--- src/rtl/cu_pkg.sv ---
// Shared encodings for the CU sequencer and the accumulator ALU:
// opcodes, sequencer states, ALU operation codes and the decoded control word.
package cu_pkg;

    localparam logic [3:0] OP_NOP  = 4'h0;
    localparam logic [3:0] OP_LDAC = 4'h1;
    localparam logic [3:0] OP_STAC = 4'h2;
    localparam logic [3:0] OP_ADD  = 4'h3;
    localparam logic [3:0] OP_SUB  = 4'h4;
    localparam logic [3:0] OP_CLAC = 4'h5;
    localparam logic [3:0] OP_MUL4 = 4'h6;
    localparam logic [3:0] OP_DIV2 = 4'h7;
    localparam logic [3:0] OP_JMP  = 4'h8;
    localparam logic [3:0] OP_JMPZ = 4'h9;
    localparam logic [3:0] OP_HALT = 4'hF;

    typedef enum logic [2:0] {
        ST_IDLE,
        ST_FETCH,
        ST_DECODE,
        ST_MEMWAIT,
        ST_EXEC,
        ST_HALT
    } state_t;

    typedef enum logic [2:0] {
        ALU_ADD  = 3'd0,
        ALU_SUB  = 3'd1,
        ALU_PASS = 3'd2,
        ALU_ZER  = 3'd3,
        ALU_MUL4 = 3'd5,
        ALU_DIV2 = 3'd6
    } alu_op_t;

    typedef struct packed {
        logic    mem_access;
        logic    mem_write;
        alu_op_t alu_op;
        logic    ac_we;
        logic    jump;
        logic    jump_z;
        logic    z_capture;
        logic    halt;
    } ctrl_t;

endpackage

--- src/rtl/cu_decode.sv ---
// Combinational opcode-to-control decode for cu_sequencer.
// Opcode 9 decodes as JMPZ only when CU_JMPZ_EN is defined; otherwise it is a NOP.
module cu_decode
    import cu_pkg::*;
(
    input  logic [3:0] opcode,
    output ctrl_t      ctrl
);

    always_comb begin
        // NOTE: every field gets a default before the case, so no opcode can leave a latch behind.
        ctrl = '0;
        case (opcode)
            OP_LDAC: begin
                ctrl.mem_access = 1'b1;
                ctrl.alu_op     = ALU_PASS;
                ctrl.ac_we      = 1'b1;
                ctrl.z_capture  = 1'b1;
            end
            OP_STAC: begin
                ctrl.mem_access = 1'b1;
                ctrl.mem_write  = 1'b1;
            end
            OP_ADD: begin
                ctrl.mem_access = 1'b1;
                ctrl.alu_op     = ALU_ADD;
                ctrl.ac_we      = 1'b1;
            end
            OP_SUB: begin
                ctrl.mem_access = 1'b1;
                ctrl.alu_op     = ALU_SUB;
                ctrl.ac_we      = 1'b1;
                ctrl.z_capture  = 1'b1;
            end
            OP_CLAC: begin
                ctrl.alu_op = ALU_ZER;
                ctrl.ac_we  = 1'b1;
            end
            OP_MUL4: begin
                ctrl.alu_op = ALU_MUL4;
                ctrl.ac_we  = 1'b1;
            end
            OP_DIV2: begin
                ctrl.alu_op = ALU_DIV2;
                ctrl.ac_we  = 1'b1;
            end
            OP_JMP:  ctrl.jump = 1'b1;
`ifdef CU_JMPZ_EN
            OP_JMPZ: ctrl.jump_z = 1'b1;
`endif
            OP_HALT: ctrl.halt = 1'b1;
            default: ;
        endcase
    end

endmodule

--- src/rtl/cu_sequencer.sv ---
// Multi-cycle control-unit sequencer: fetch / decode / memory wait / execute.
// Define CU_JMPZ_EN to enable the conditional jump (opcode 9) and the z_q flag register.
module cu_sequencer
    import cu_pkg::*;
(
    input  logic        clk,
    input  logic        rst,
    input  logic        start,
    input  logic [15:0] instr,
    input  logic        mem_ready,
    input  logic        flag_z,
    output logic [7:0]  pc,
    output logic [7:0]  operand,
    output logic        instr_rd,
    output logic        data_rd,
    output logic        data_wr,
    output logic [2:0]  alu_op,
    output logic        ac_we,
    output logic        busy,
    output logic        halted
);

    state_t     state;
    logic [3:0] ir_op;
    logic [7:0] ir_arg;
    ctrl_t      ctrl;
    logic       take_jump;

    cu_decode u_decode (
        .opcode (ir_op),
        .ctrl   (ctrl)
    );

    // The middle nibble of the instruction word carries no meaning for this unit.
    logic unused_instr;
    assign unused_instr = ^instr[11:8];

`ifdef CU_JMPZ_EN
    logic z_q;

    always_ff @(posedge clk) begin
        if (rst) begin
            z_q <= 1'b0;
        end else if (state == ST_EXEC && ctrl.z_capture) begin
            z_q <= flag_z;
        end
    end

    assign take_jump = ctrl.jump | (ctrl.jump_z & z_q);
`else
    logic unused_jmpz;
    assign unused_jmpz = ctrl.jump_z | ctrl.z_capture | flag_z;
    assign take_jump   = ctrl.jump;
`endif

    // Outputs are registered: each transition loads the strobes of the state being entered.
    // NOTE: sequential state uses non-blocking assignments so every register sees pre-edge values.
    always_ff @(posedge clk) begin
        if (rst) begin
            state    <= ST_IDLE;
            pc       <= '0;
            ir_op    <= '0;
            ir_arg   <= '0;
            operand  <= '0;
            instr_rd <= 1'b0;
            data_rd  <= 1'b0;
            data_wr  <= 1'b0;
            alu_op   <= '0;
            ac_we    <= 1'b0;
            busy     <= 1'b0;
            halted   <= 1'b0;
        end else begin
            case (state)
                ST_IDLE, ST_HALT: begin
                    if (start) begin
                        state    <= ST_FETCH;
                        pc       <= '0;
                        instr_rd <= 1'b1;
                        busy     <= 1'b1;
                        halted   <= 1'b0;
                    end
                end
                ST_FETCH: begin
                    if (mem_ready) begin
                        ir_op    <= instr[15:12];
                        ir_arg   <= instr[7:0];
                        instr_rd <= 1'b0;
                        state    <= ST_DECODE;
                    end
                end
                ST_DECODE: begin
                    operand <= ir_arg;
                    if (ctrl.mem_access) begin
                        state   <= ST_MEMWAIT;
                        data_wr <= ctrl.mem_write;
                        data_rd <= ~ctrl.mem_write;
                    end else begin
                        state  <= ST_EXEC;
                        alu_op <= ctrl.alu_op;
                        ac_we  <= ctrl.ac_we;
                    end
                end
                ST_MEMWAIT: begin
                    if (mem_ready) begin
                        data_rd <= 1'b0;
                        data_wr <= 1'b0;
                        state   <= ST_EXEC;
                        alu_op  <= ctrl.alu_op;
                        ac_we   <= ctrl.ac_we;
                    end
                end
                ST_EXEC: begin
                    alu_op <= '0;
                    ac_we  <= 1'b0;
                    if (ctrl.halt) begin
                        state  <= ST_HALT;
                        busy   <= 1'b0;
                        halted <= 1'b1;
                    end else begin
                        state    <= ST_FETCH;
                        instr_rd <= 1'b1;
                        pc       <= take_jump ? operand : pc + 8'd1;
                    end
                end
                default: state <= ST_IDLE;
            endcase
        end
    end

endmodule

--- config.mk ---
export PLATFORM = ihp-sg13g2
export DESIGN_NAME = cu_sequencer
export DESIGN_NICKNAME = d
export VERILOG_FILES = /design/src/rtl/cu_pkg.sv /design/src/rtl/cu_decode.sv /design/src/rtl/cu_sequencer.sv
export SDC_FILE = /design/constraint.sdc
export NUM_CORES = 1
export LEC_CHECK = 0
export ABC_AREA = 1
export BUFFER_PORTS_ARGS = -buffer_cell sg13g2_buf_2
export CAP_MARGIN = 20
export CORE_AREA = 25 25 110 113
export CTS_CLUSTER_SIZE = 7
export DETAILED_ROUTE_END_ITERATION = 7
export DIE_AREA = 0 0 135 138
export PLACE_DENSITY = 0.79
export SYNTH_ARGS = -nofsm -noshare
export SYNTH_HDL_FRONTEND = slang
export SYNTH_HIERARCHICAL = 1
export SYNTH_SLANG_ARGS = --single-unit
export TNS_END_PERCENT = 50
--- constraint.sdc ---
create_clock -name clk -period 1.55 [get_ports clk]
set_input_delay 0.31 -clock clk [delete_from_list [all_inputs] [get_ports clk]]
set_output_delay 0.31 -clock clk [all_outputs]
set_load 0.05 [all_outputs]
---- Yosys cells after proc, flatten, opt, wreduce, memory -nomap -nowiden ----
Index checks and enable logic that the tools add are counted.
storage, ports and cells
  input bits .............................. 21
  output and inout bits ................... 25
  register bits after elaboration ......... 40
cells by class
  reductions and logical operators ........ 14
  add/sub/neg operators ................... 1
  bitwise logic cells ..................... 1
  muxes and demuxes ....................... 34
  equality and inequality tests ........... 21
operator list
  kind                 count
  $mux 8               3
  $pmux 4 s6           1
  $mux 3               7
  $eq 4x3->1 const B   4
  $pmux 8 s2           1
  $pmux 3 s5           1
  $reduce_and 3->1     5
  $mux 1               14
  $ne 2x2->1 const B   7
  $pmux 3 s3           1
  $add 8x1->8 const B  1
  $eq 4x2->1 const B   2
  $eq 4x4->1 const B   2
  $pmux 1 s2           4
  $eq 3x2->1 const B   2
  $eq 3x3->1 const B   2
  $pmux 1 s3           2
  $reduce_bool 3->1    2
  $eq 4x1->1 const B   1
  $reduce_and 4->1     1
  $reduce_bool 2->1    2
  $reduce_or 4->1      1
  $eq 3x1->1 const B   1
  $logic_not 3->1      1
  3 further kinds      3

---- Logic depth before layout (Yosys ltp) ----
Gate-level depths: netlist of run 1.
  word-level depth ........................ 5
  gate-level depth with buffers ........... 11
  gate-level depth less buffers ........... 11

---- Cells and area by module ----
The synthesis of run 1 kept the hierarchy.
modules (own cells, without submodules)
  module        times used  area an instance (um^2)  cells an instance
  cu_sequencer  1           3643.3                   244
  cu_decode     1           194.1                    24

---- Least setup slack after synthesis of run 1 ----
OpenSTA, ideal clock, no wires.
  path kind ............................... reg2reg
  start point ............................. register pc[0]
  end point ............................... register pc[7]
  stages on the path, launching flop included .. 8
  clock period less this slack ............ 1147 ps
  path buffers ............................ 0
  slack ................................... 403 ps
  arrival time ............................ 1020 ps
  library setup time ...................... 127 ps
  path through ............................ dfrbpq_1 nand3_1 nor3_1 nand3_1 nand2_1 nand3_1 nand2_2 a21oi_2
between the ends
  word-level cells in the longest chain between the ends .. 4
ends and longest elaborated chain
  element                   line                 RTL
  start: declaration        cu_sequencer.sv:12   output logic [7:0] pc,
  start signal: assignment  cu_sequencer.sv:122  pc <= take_jump ? operand : pc + 8'd1;
  $add 8x1->8               cu_sequencer.sv:122
  $mux 8                    cu_sequencer.sv:122
  $mux 8                    cu_sequencer.sv:115  if (ctrl.halt) begin
  $pmux 8 s2                cu_sequencer.sv:73   case (state)
Every way passes these cells. The select of a mux whose other input is x is not followed.
A chain may end at the register's enable or synchronous reset.

---- Worst setup path in the final report of run 1 ----
  start point ............................. register state[0]
  end point ............................... register ir_arg[7]
between the ends
  word-level cells in the longest chain between the ends .. 2
ends and longest elaborated chain
  element                     line                RTL
  start: declaration          cu_sequencer.sv:23  state_t state;
  start signal: assignment    cu_sequencer.sv:60  state <= ST_IDLE;
  start signal: assignment    cu_sequencer.sv:76  state <= ST_FETCH;
  start signal: assignment    cu_sequencer.sv:88  state <= ST_DECODE;
  $eq 3x1->1                  cu_sequencer.sv:73
  $reduce_and 2->1 (no line)  n/a
  end signal: assignment      cu_sequencer.sv:86  ir_arg <= instr[7:0];
  end: declaration            cu_sequencer.sv:25  logic [7:0] ir_arg;
Every way passes these cells.

==> results.sh, run 1 <==
export IMPL_status="completed"
export IMPL_grt_pass1_wl_um=10700
export IMPL_p_total_mw=3.26
export IMPL_postCtsSetupBuffers=0
export IMPL_path_class="reg -> reg"
export IMPL_p_int_mw=2.26
export IMPL_setup_viol=0
export IMPL_antenna_left=0
export IMPL_grt_max_degree=9
export IMPL_drv_fanout=0
export IMPL_routed_via_density=5.07
export IMPL_p_comb_share_pct=30.0
export IMPL_yosysWarningCount=4
export IMPL_cts_tree="built"
export IMPL_worstSetupStartpointType="flip-flop"
export IMPL_cts_root_buf="buf_4"
export IMPL_routed_wl_um=6630
export IMPL_dr_pass1_iters=4
export IMPL_critical_path_required_ps=1650
export IMPL_clockBufferDepth=2
export IMPL_hold_buffers=0
export IMPL_drv_slew=0
export IMPL_timing_final_crit_share_pct=79.8
export IMPL_hp_class="in -> reg"
export IMPL_antenna_found_initial=0
export IMPL_grt_ovfl_total=0
export IMPL_path_clk_slew_ps=40
export IMPL_die_w_um=135
export IMPL_fill_cells=393
export IMPL_max_freq_ghz=0.808
export IMPL_die_area_um2=18600
export IMPL_fin_area_um2=4610
export IMPL_cts_max_level=3
export IMPL_nets=382
export IMPL_initial_core_util_pct=54.3
export IMPL_num_vias=1819
export IMPL_cp_arrival_ps=1340
export IMPL_gp_congestion=0.504
export IMPL_seq_power_share_pct=56.6
export IMPL_num_antenna_cells=0
export IMPL_netlist_area_um2=3820
export IMPL_tns_ps=0
export IMPL_period_needed_ps=1240
export IMPL_hpwlAfterDp_um=5450
export IMPL_core_um2=7030
export IMPL_final_hold_viol_count=0
export IMPL_wl_per_cell_um=18.5
export IMPL_synthCells=265
export IMPL_clkPwrFrac_pct=13.3
export IMPL_rsz0062_at_grt="false"
export IMPL_place_area_um2=4480
export IMPL_final_core_util_pct=65.7
export IMPL_critPathMaxStageDelay_ps=260
export IMPL_dr_first_iter_drc_count=181
export IMPL_row_count=22
export IMPL_numCtsBuffers=9
export IMPL_crit_chain="inv_8, nor2_2, inv_1, nor2_1, nand2_1, buf_1, o21ai_1, a21oi_1"
export IMPL_layout_drive_gt1_share_pct=18.9
export IMPL_grt_use_total_pct=5.14
export IMPL_power_leakage_nw=166
export IMPL_grt_pass1_vias=1825
export IMPL_worstSetupEndpointType="flip-flop"
export IMPL_cap_violations=0
export IMPL_max_slew_worst_pin_slew_ps=287
export IMPL_ios=46
export IMPL_fp_dieH_um=138
export IMPL_switchingPower_mw=1.00
export IMPL_cts_resized=0
export IMPL_portBuffers=40
export IMPL_drc=0
export IMPL_syn_area_per_cell_um2=14.4
export IMPL_cp_slowest_cell="dfrbpq_1"
export IMPL_p_per_area_nw_per_um2=707
export IMPL_clock_sinks=40
export IMPL_critPathMaxFanout=8
export IMPL_area_delta_synth_final_pct=20.9
export IMPL_relSlewSlack_pct=88.6
export IMPL_tapcell_inserted=0
export IMPL_clk_latency_ps=220
export IMPL_clock_skew_ps=4.14
export IMPL_max_vdd_ir_drop_uv=5290
export IMPL_swShare_pct=30.8
## worst paths after layout
kind	end	startpoint	depth (start not counted)	slack, ps
min reg2reg	ir_arg[5]	ir_arg[5]	2	290
min	alu_op[2]	rst	2	270
max	ir_arg[7]	state[0]	8	310
max reg2reg	ir_arg[7]	state[0]	8	310
## routing by layer
metal	GRT usage [%]	vias to the layer above	wire (µm)
Metal1	-	1037	-
Metal2	12.5	747	3540
Metal5	0	-	0
Metal3	8.43	35	2900
Metal4	0	0	191
## worst max-delay path, delay by kind of cell (launching register included)
family / cells / cell delay, ps
AO/OA/AOI/OAI: 2 / 170
flip-flops: 1 / 260
buffers and inverters: 3 / 300
AND/OR/NAND/NOR: 3 / 410
## metrics by stage
stage,instances,setup WS [ps],hold WS [ps]
after floorplan,304,403,268
after global placement,350,368,276
after detailed placement,350,311,284
after CTS,359,296,253
after global routing,359,155,250
final,359,313,266
## registers in the layout, summed over array words and instances (netlist names), 3 cells and up
signal,flops
ir_arg,8
operand,8
pc,8
ir_op,4
alu_op,3
state,3
## power groups by stage
stage	registers (mW)	clock network (mW)	logic, mW
3_3_place_gp	1.86	0	0.965
3_5_place_dp	1.86	0	0.986
4_1_cts	1.85	0.450	0.990
2_1_floorplan	2.07	0	0.514
5_1_grt	1.87	0.495	1.09
6_report	1.85	0.435	0.979
## layout by cell type (no fill, tap or decap)
cell type  instances
nor2_2             6
nand4_1            1
inv_4              1
nand3_1           10
nand2_1           28
buf_1             14
inv_8              1
nor3_1            10
buf_2             40
nor2_1            21
nand2_2            5
a22oi_1            1
o21ai_1           32
buf_4              9
nor2b_2            1
inv_1             46
nor2b_1            3
nor4_1             3
nand2b_1           3
a21oi_2            4
dfrbpq_1          40
inv_2              1
a21oi_1           39
tiehi             40
## cell type report
type | instances | area [µm²] | area share (%)
Clock buffer | 9 | 131 | 2.83
Inverter | 49 | 287 | 6.22
Multi-Input combinational cell | 167 | 1480 | 32.1
Timing Repair Buffer | 54 | 464 | 10.1
Sequential cell | 40 | 1960 | 42.5
Tie cell | 40 | 290 | 6.29
(Power assumes the default switching activity.)
==> run 2: changes to the inputs <==
--- a/config.mk
+++ b/config.mk
@@ -8,11 +8,11 @@
 export ABC_AREA = 1
 export BUFFER_PORTS_ARGS = -buffer_cell sg13g2_buf_2
 export CAP_MARGIN = 20
-export CORE_AREA = 25 25 110 113
+export CORE_AREA = 25 25 114 117
 export CTS_CLUSTER_SIZE = 7
 export DETAILED_ROUTE_END_ITERATION = 7
-export DIE_AREA = 0 0 135 138
-export PLACE_DENSITY = 0.79
+export DIE_AREA = 0 0 139 142
+export PLACE_DENSITY = 0.76
 export SYNTH_ARGS = -nofsm -noshare
 export SYNTH_HDL_FRONTEND = slang
 export SYNTH_HIERARCHICAL = 1
==> constraint.sdc (replaced) <==
create_clock -name clk -period 1.05 [get_ports clk]
set_input_delay 0.21 -clock clk [delete_from_list [all_inputs] [get_ports clk]]
set_output_delay 0.21 -clock clk [all_outputs]
set_load 0.05 [all_outputs]
==> results.sh, run 2 (synthesis results as in run 1) <==
export IMPL_wl_per_cell_um=19.4
export IMPL_initial_core_util_pct=49.7
export IMPL_cts_root_buf="buf_4"
export IMPL_place_area_um2=4720
export IMPL_hold_buffers=0
export IMPL_critical_path_required_ps=1150
export IMPL_drc=0
export IMPL_cts_max_level=3
export IMPL_row_count=23
export IMPL_fin_area_um2=5240
export IMPL_gp_congestion=0.496
export IMPL_nets=424
export IMPL_setup_viol=5
export IMPL_status="finished with violations"
export IMPL_p_total_mw=5.44
export IMPL_final_cell_mix="49 x buf_2, 46 x buf_1, 42 x inv_1, 40 x tiehi, 36 x a21oi_1"
export IMPL_drv_slew=0
export IMPL_ios=46
export IMPL_path_class="reg -> reg"
export IMPL_max_freq_ghz=0.937
export IMPL_setup_ws_ps=-16.9
export IMPL_worstSetupEndpointType="flip-flop"
export IMPL_clockBufferDepth=2
export IMPL_clock_sinks=40
export IMPL_relSlewSlack_pct=89.3
export IMPL_num_antenna_cells=0
export IMPL_num_vias=2089
export IMPL_clk_latency_ps=220
export IMPL_fp_dieH_um=142
export IMPL_timing_final_crit_share_pct=102
export IMPL_grt_use_total_pct=5.37
export IMPL_p_per_area_nw_per_um2=1040
export IMPL_portBuffers=40
export IMPL_antenna_left=0
export IMPL_fin_cells=407
export IMPL_worstSetupStartpointType="flip-flop"
export IMPL_layout_commonest_cell="buf_2"
export IMPL_grt_max_degree=9
export IMPL_clock_skew_ps=7.05
export IMPL_drv_fanout=0
export IMPL_hp_class="in -> reg"
export IMPL_cts_tree="built"
export IMPL_antenna_found_initial=0
export IMPL_cap_violations=0
export IMPL_final_core_util_pct=68.2
export IMPL_routed_wl_um=7910
export IMPL_area_delta_synth_final_pct=37.3
export IMPL_final_hold_viol_count=0
export IMPL_hpwlAfterDp_um=5830
export IMPL_routed_via_density=5.13
export IMPL_placedCellCount=375
export IMPL_violations="setup timing"
export IMPL_rsz0062_at_grt="true"
export IMPL_die_w_um=139
export IMPL_core_um2=7680
export IMPL_period_needed_ps=1070
export IMPL_dr_pass1_iters=4
export IMPL_layout_drive_gt1_share_pct=29.5
export IMPL_reg_top3="ir_arg: 8 flops, operand: 8 flops, pc: 8 flops"
export IMPL_grt_pass1_vias=1911
export IMPL_dr_first_iter_drc_count=106
export IMPL_path_clk_slew_ps=50
export IMPL_die_area_um2=19700
export IMPL_critPathMaxFanout=4
export IMPL_tapcell_inserted=0
export IMPL_grt_ovfl_total=0
export IMPL_max_slew_worst_pin_slew_ps=267
export IMPL_grt_pass1_wl_um=11800
export IMPL_power_leakage_nw=183
export IMPL_cp_arrival_ps=1170
export IMPL_whs_ps=163
export IMPL_max_vdd_ir_drop_uv=9140
export IMPL_numCtsBuffers=9
## run 2: cell count changes in the layout (fill, tap and decap cells not counted), moves of 4 or more
cell	delta
buf_1	+32
dfrbpq_1	-11
dfrbpq_2	+11
buf_2	+9
nor2_1	-7
nor2_2	+7
buf_8	+6
nor3_1	-6
nor3_2	+6
inv_1	-4
## run 2: per-stage QoR
stage / setup TNS (ps) / setup WS (ps)
final: -33.8 / -16.9
after global routing: -1150 / -98.2
after CTS: 0 / 2.45
after floorplan: -3.46 / -3.46
after global placement: -117 / -21.7
after detailed placement: -519 / -47.9
## run 2: final cells by class
| type | instances | area (µm²) |
|---|---|---|
| clock buffers | 15 | 174 |
| fillers | 379 | 2440 |
| inverters | 49 | 305 |
| multi-input cells | 167 | 1600 |
| flip-flops and latches | 40 | 1980 |
| tie cells | 40 | 290 |
| repair buffers | 96 | 891 |
## run 2: final timing paths
check | startpoint | end | slack, ps | cells after the start
setup reg to reg | ir_op[1] | pc[1] | -20 | 8
setup / recovery | ir_op[1] | pc[1] | -20 | 8
hold / removal | rst | halted | 160 | 2
hold reg to reg | ir_arg[6] | ir_arg[6] | 290 | 2
## run 2: metal layers
metal | up-vias | wire (µm) | global-route usage (%)
Metal3 | 47 | 3180 | 7.69
Metal1 | 1129 | - | -
Metal2 | 913 | 4510 | 14.7
Metal4 | 0 | 220 | 0
Metal5 | - | 0 | 0
## run 2: worst max-delay path, stage by stage (launching register included)
cell	delay, ps
dfrbpq_2	220
nand2_1	100
nor3_2	140
nand2_2	90
nand2_2	60
buf_1	80
inv_1	50
a21oi_1	90
nor2b_1	110
## run 2: report_power, final
| part | switching [mW] | total (mW) | internal (mW) |
|---|---|---|---|
| combinational | 1.22 | 1.98 | 0.758 |
| sequential | 0.154 | 2.73 | 2.58 |
| clock | 0.347 | 0.725 | 0.378 |
| total | 1.73 | 5.44 | 3.71 |
## run 2: repair_timing
item | 4_1_cts | 5_1_grt
pin swaps | 2 | 19
setup buffers | 4 | 13
setup endpoints to repair | 21 | 30
gates resized for setup | 11 | 35
==> run 3: changes to the inputs <==
--- a/config.mk
+++ b/config.mk
@@ -8,13 +8,12 @@
 export ABC_AREA = 1
 export BUFFER_PORTS_ARGS = -buffer_cell sg13g2_buf_2
 export CAP_MARGIN = 20
-export CORE_AREA = 25 25 114 117
+export CORE_AREA = 25 25 108 111
 export CTS_CLUSTER_SIZE = 7
 export DETAILED_ROUTE_END_ITERATION = 7
-export DIE_AREA = 0 0 139 142
-export PLACE_DENSITY = 0.76
+export DIE_AREA = 0 0 133 136
+export PLACE_DENSITY = 0.88
 export SYNTH_ARGS = -nofsm -noshare
 export SYNTH_HDL_FRONTEND = slang
-export SYNTH_HIERARCHICAL = 1
 export SYNTH_SLANG_ARGS = --single-unit
 export TNS_END_PERCENT = 50
==> constraint.sdc (replaced) <==
create_clock -name clk -period 1.3 [get_ports clk]
set_input_delay 0.26 -clock clk [delete_from_list [all_inputs] [get_ports clk]]
set_output_delay 0.26 -clock clk [all_outputs]
set_load 0.05 [all_outputs]
==> results.sh, run 3 <==
export IMPL_die_w_um=133
export IMPL_cp_slowest_cell="dfrbpq_1"
export IMPL_grt_ovfl_total=0
export IMPL_cts_max_level=3
export IMPL_drv_fanout=0
export IMPL_period_needed_ps=1210
export IMPL_gp_congestion=0.500
export IMPL_synth_comb_area_leader="compound AO/OA/AOI/OAI gates"
export IMPL_drc=0
export IMPL_drv_slew=0
export IMPL_timing_final_crit_share_pct=93.0
export IMPL_row_count=22
export IMPL_max_freq_ghz=0.827
export IMPL_path_class="reg -> reg"
export IMPL_antenna_found_initial=0
export IMPL_synth_compound_area_share_pct=19.9
export IMPL_p_comb_share_pct=34.1
export IMPL_clock_sinks=40
export IMPL_syn_area_per_cell_um2=15.3
export IMPL_final_core_util_pct=65.3
export IMPL_netlist_area_um2=3620
export IMPL_synthCells=237
export IMPL_synth_top_cells_by_count="44 x a21oi_1, 40 x dfrbpq_1, 30 x o21ai_1"
export IMPL_dp_slack_ps=91.5
export IMPL_reg_top3="ir_arg: 8 flops, operand: 8 flops, pc: 8 flops"
export IMPL_placedCellCount=324
export IMPL_final_cell_mix="43 x a21oi_1, 40 x dfrbpq_1, 40 x tiehi, 40 x buf_2, 30 x o21ai_1"
export IMPL_layout_drive_gt1_share_pct=20.2
export IMPL_clk_latency_ps=230
export IMPL_numCtsBuffers=9
export IMPL_p_per_area_nw_per_um2=942
export IMPL_synth_xor_xnor_area_share_pct=0.802
export IMPL_synth_area_top_cells="dfrbpq_1 54%, a21oi_1 11%, o21ai_1 7.5%"
export IMPL_ios=46
export IMPL_synth_mux_area_share_pct=0
export IMPL_die_area_um2=18100
export IMPL_grt_pass1_vias=1824
export IMPL_place_area_um2=4320
export IMPL_layout_commonest_cell="a21oi_1"
export IMPL_tns_ps=0
export IMPL_grt_pass1_wl_um=10500
export IMPL_ys_seq_area_share_pct=54.1
export IMPL_hold_buffers=0
export IMPL_setup_ws_ps=90.6
export IMPL_p_int_mw=2.82
export IMPL_dr_pass1_iters=4
export IMPL_area_delta_synth_final_pct=23.8
export IMPL_grt_use_total_pct=5.35
export IMPL_max_slew_worst_pin_slew_ps=219
export IMPL_nets=359
export IMPL_swShare_pct=33.3
export IMPL_antenna_left=0
export IMPL_initial_core_util_pct=52.7
export IMPL_hpwlAfterDp_um=5430
export IMPL_synth_most_common_cell="a21oi_1"
export IMPL_routed_via_density=5.35
export IMPL_worstSetupEndpointType="flip-flop"
export IMPL_core_um2=6870
export IMPL_num_vias=1798
export IMPL_cap_violations=0
export IMPL_fill_cells=356
export IMPL_critPathMaxStageDelay_ps=250
export IMPL_final_hold_viol_count=0
export IMPL_dr_first_iter_drc_count=147
export IMPL_seq_power_share_pct=53.7
export IMPL_switchingPower_mw=1.41
export IMPL_status="completed"
export IMPL_netlist_top_cell_by_area="dfrbpq_1"
export IMPL_max_vdd_ir_drop_uv=10600
export IMPL_rsz0062_at_grt="false"
export IMPL_fin_area_um2=4480
export IMPL_synth_simple_area_share_pct=18.7
export IMPL_critPathMaxFanout=6
export IMPL_grt_max_degree=9
export IMPL_crit_path_frequent_cell="nand2_1"
export IMPL_relSlewSlack_pct=91.3
export IMPL_path_clk_slew_ps=40
export IMPL_clock_skew_ps=5.37
export IMPL_wl_per_cell_um=20.1
export IMPL_fp_dieH_um=136
export IMPL_worstSetupStartpointType="flip-flop"
export IMPL_yosysWarningCount=1
export IMPL_num_antenna_cells=0
export IMPL_tapcell_inserted=0
export IMPL_ys_flop_type="dfrbpq_1"
export IMPL_synth_cell_types=22
export IMPL_clkPwrFrac_pct=12.2
export IMPL_setup_viol=0
export IMPL_synth_top_area_share_pct=54.1
export IMPL_crit_chain="nand2_1, o21ai_1, nand2_2, buf_1, a21oi_2, nand2_1, a21oi_1, nor3_2"
export IMPL_hp_class="in -> reg"
export IMPL_clockBufferDepth=2
export IMPL_yosys_register_bits=40
export IMPL_cts_root_buf="buf_4"
export IMPL_power_leakage_nw=169
export IMPL_portBuffers=40
export IMPL_routed_wl_um=6750
export IMPL_cp_arrival_ps=1320
export IMPL_cts_tree="built"
export IMPL_fin_cells=336
export IMPL_critical_path_required_ps=1410
## run 3: timing repair
| item | in CTS | in global routing |
|---|---|---|
| endpoints found under the setup margin | 0 | 4 |
| setup buffers | 0 | 3 |
| resized for setup | 0 | 1 |
## run 3: path summary, 6_finish.rpt
kind              startpoint        end  slack, ps  cells past startpoint
setup / recovery    state[0]      pc[2]         90                      8
hold / removal           rst   state[0]        210                      2
setup reg to reg    state[0]      pc[2]         90                      8
hold reg to reg    ir_arg[4]  ir_arg[4]        300                      2
## run 3: cell type report
type | instances | area (µm²) | share of cell area (%)
clock buffers | 9 | 131 | 2.91
inverters | 31 | 180 | 4.01
multi-input cells | 159 | 1440 | 32.0
flip-flops and latches | 40 | 1960 | 43.7
tie cells | 40 | 290 | 6.48
repair buffers | 57 | 486 | 10.9
## run 3: kinds of logic after synthesis
group / Yosys count
simple gates: 79
buf+inv: 37
flops: 40
xor+xnor: 2
compound gates: 78
other cells: 1
## run 3: power by group through the flow
stage | Clock, mW | Sequential (mW) | Combinational, mW
after global placement | 0 | 2.27 | 1.38
after detailed placement | 0 | 2.29 | 1.41
final | 0.517 | 2.27 | 1.44
after global routing | 0.568 | 2.29 | 1.58
after floorplan | 0 | 2.59 | 0.683
after CTS | 0.528 | 2.27 | 1.42
## run 3: critical path, delay by kind of cell, from the launching register on
kind	cells	cell delay, ps
compound gates	3	430
simple gates	4	320
flops	1	250
buf+inv	1	100
## run 3: metrics by stage
stage | power (mW) | hold WS, ps
global placement | 3.65 | 282
detailed placement | 3.70 | 286
finish | 4.22 | 210
floorplan | 3.28 | 269
CTS | 4.21 | 200
global route | 4.45 | 199
## run 3: metal layers
layer	vias up	wire, µm	track usage [%]
Metal4	0	224	0
Metal5	-	0	0
Metal1	985	-	-
Metal2	769	3630	13.9
Metal3	44	2890	8.20
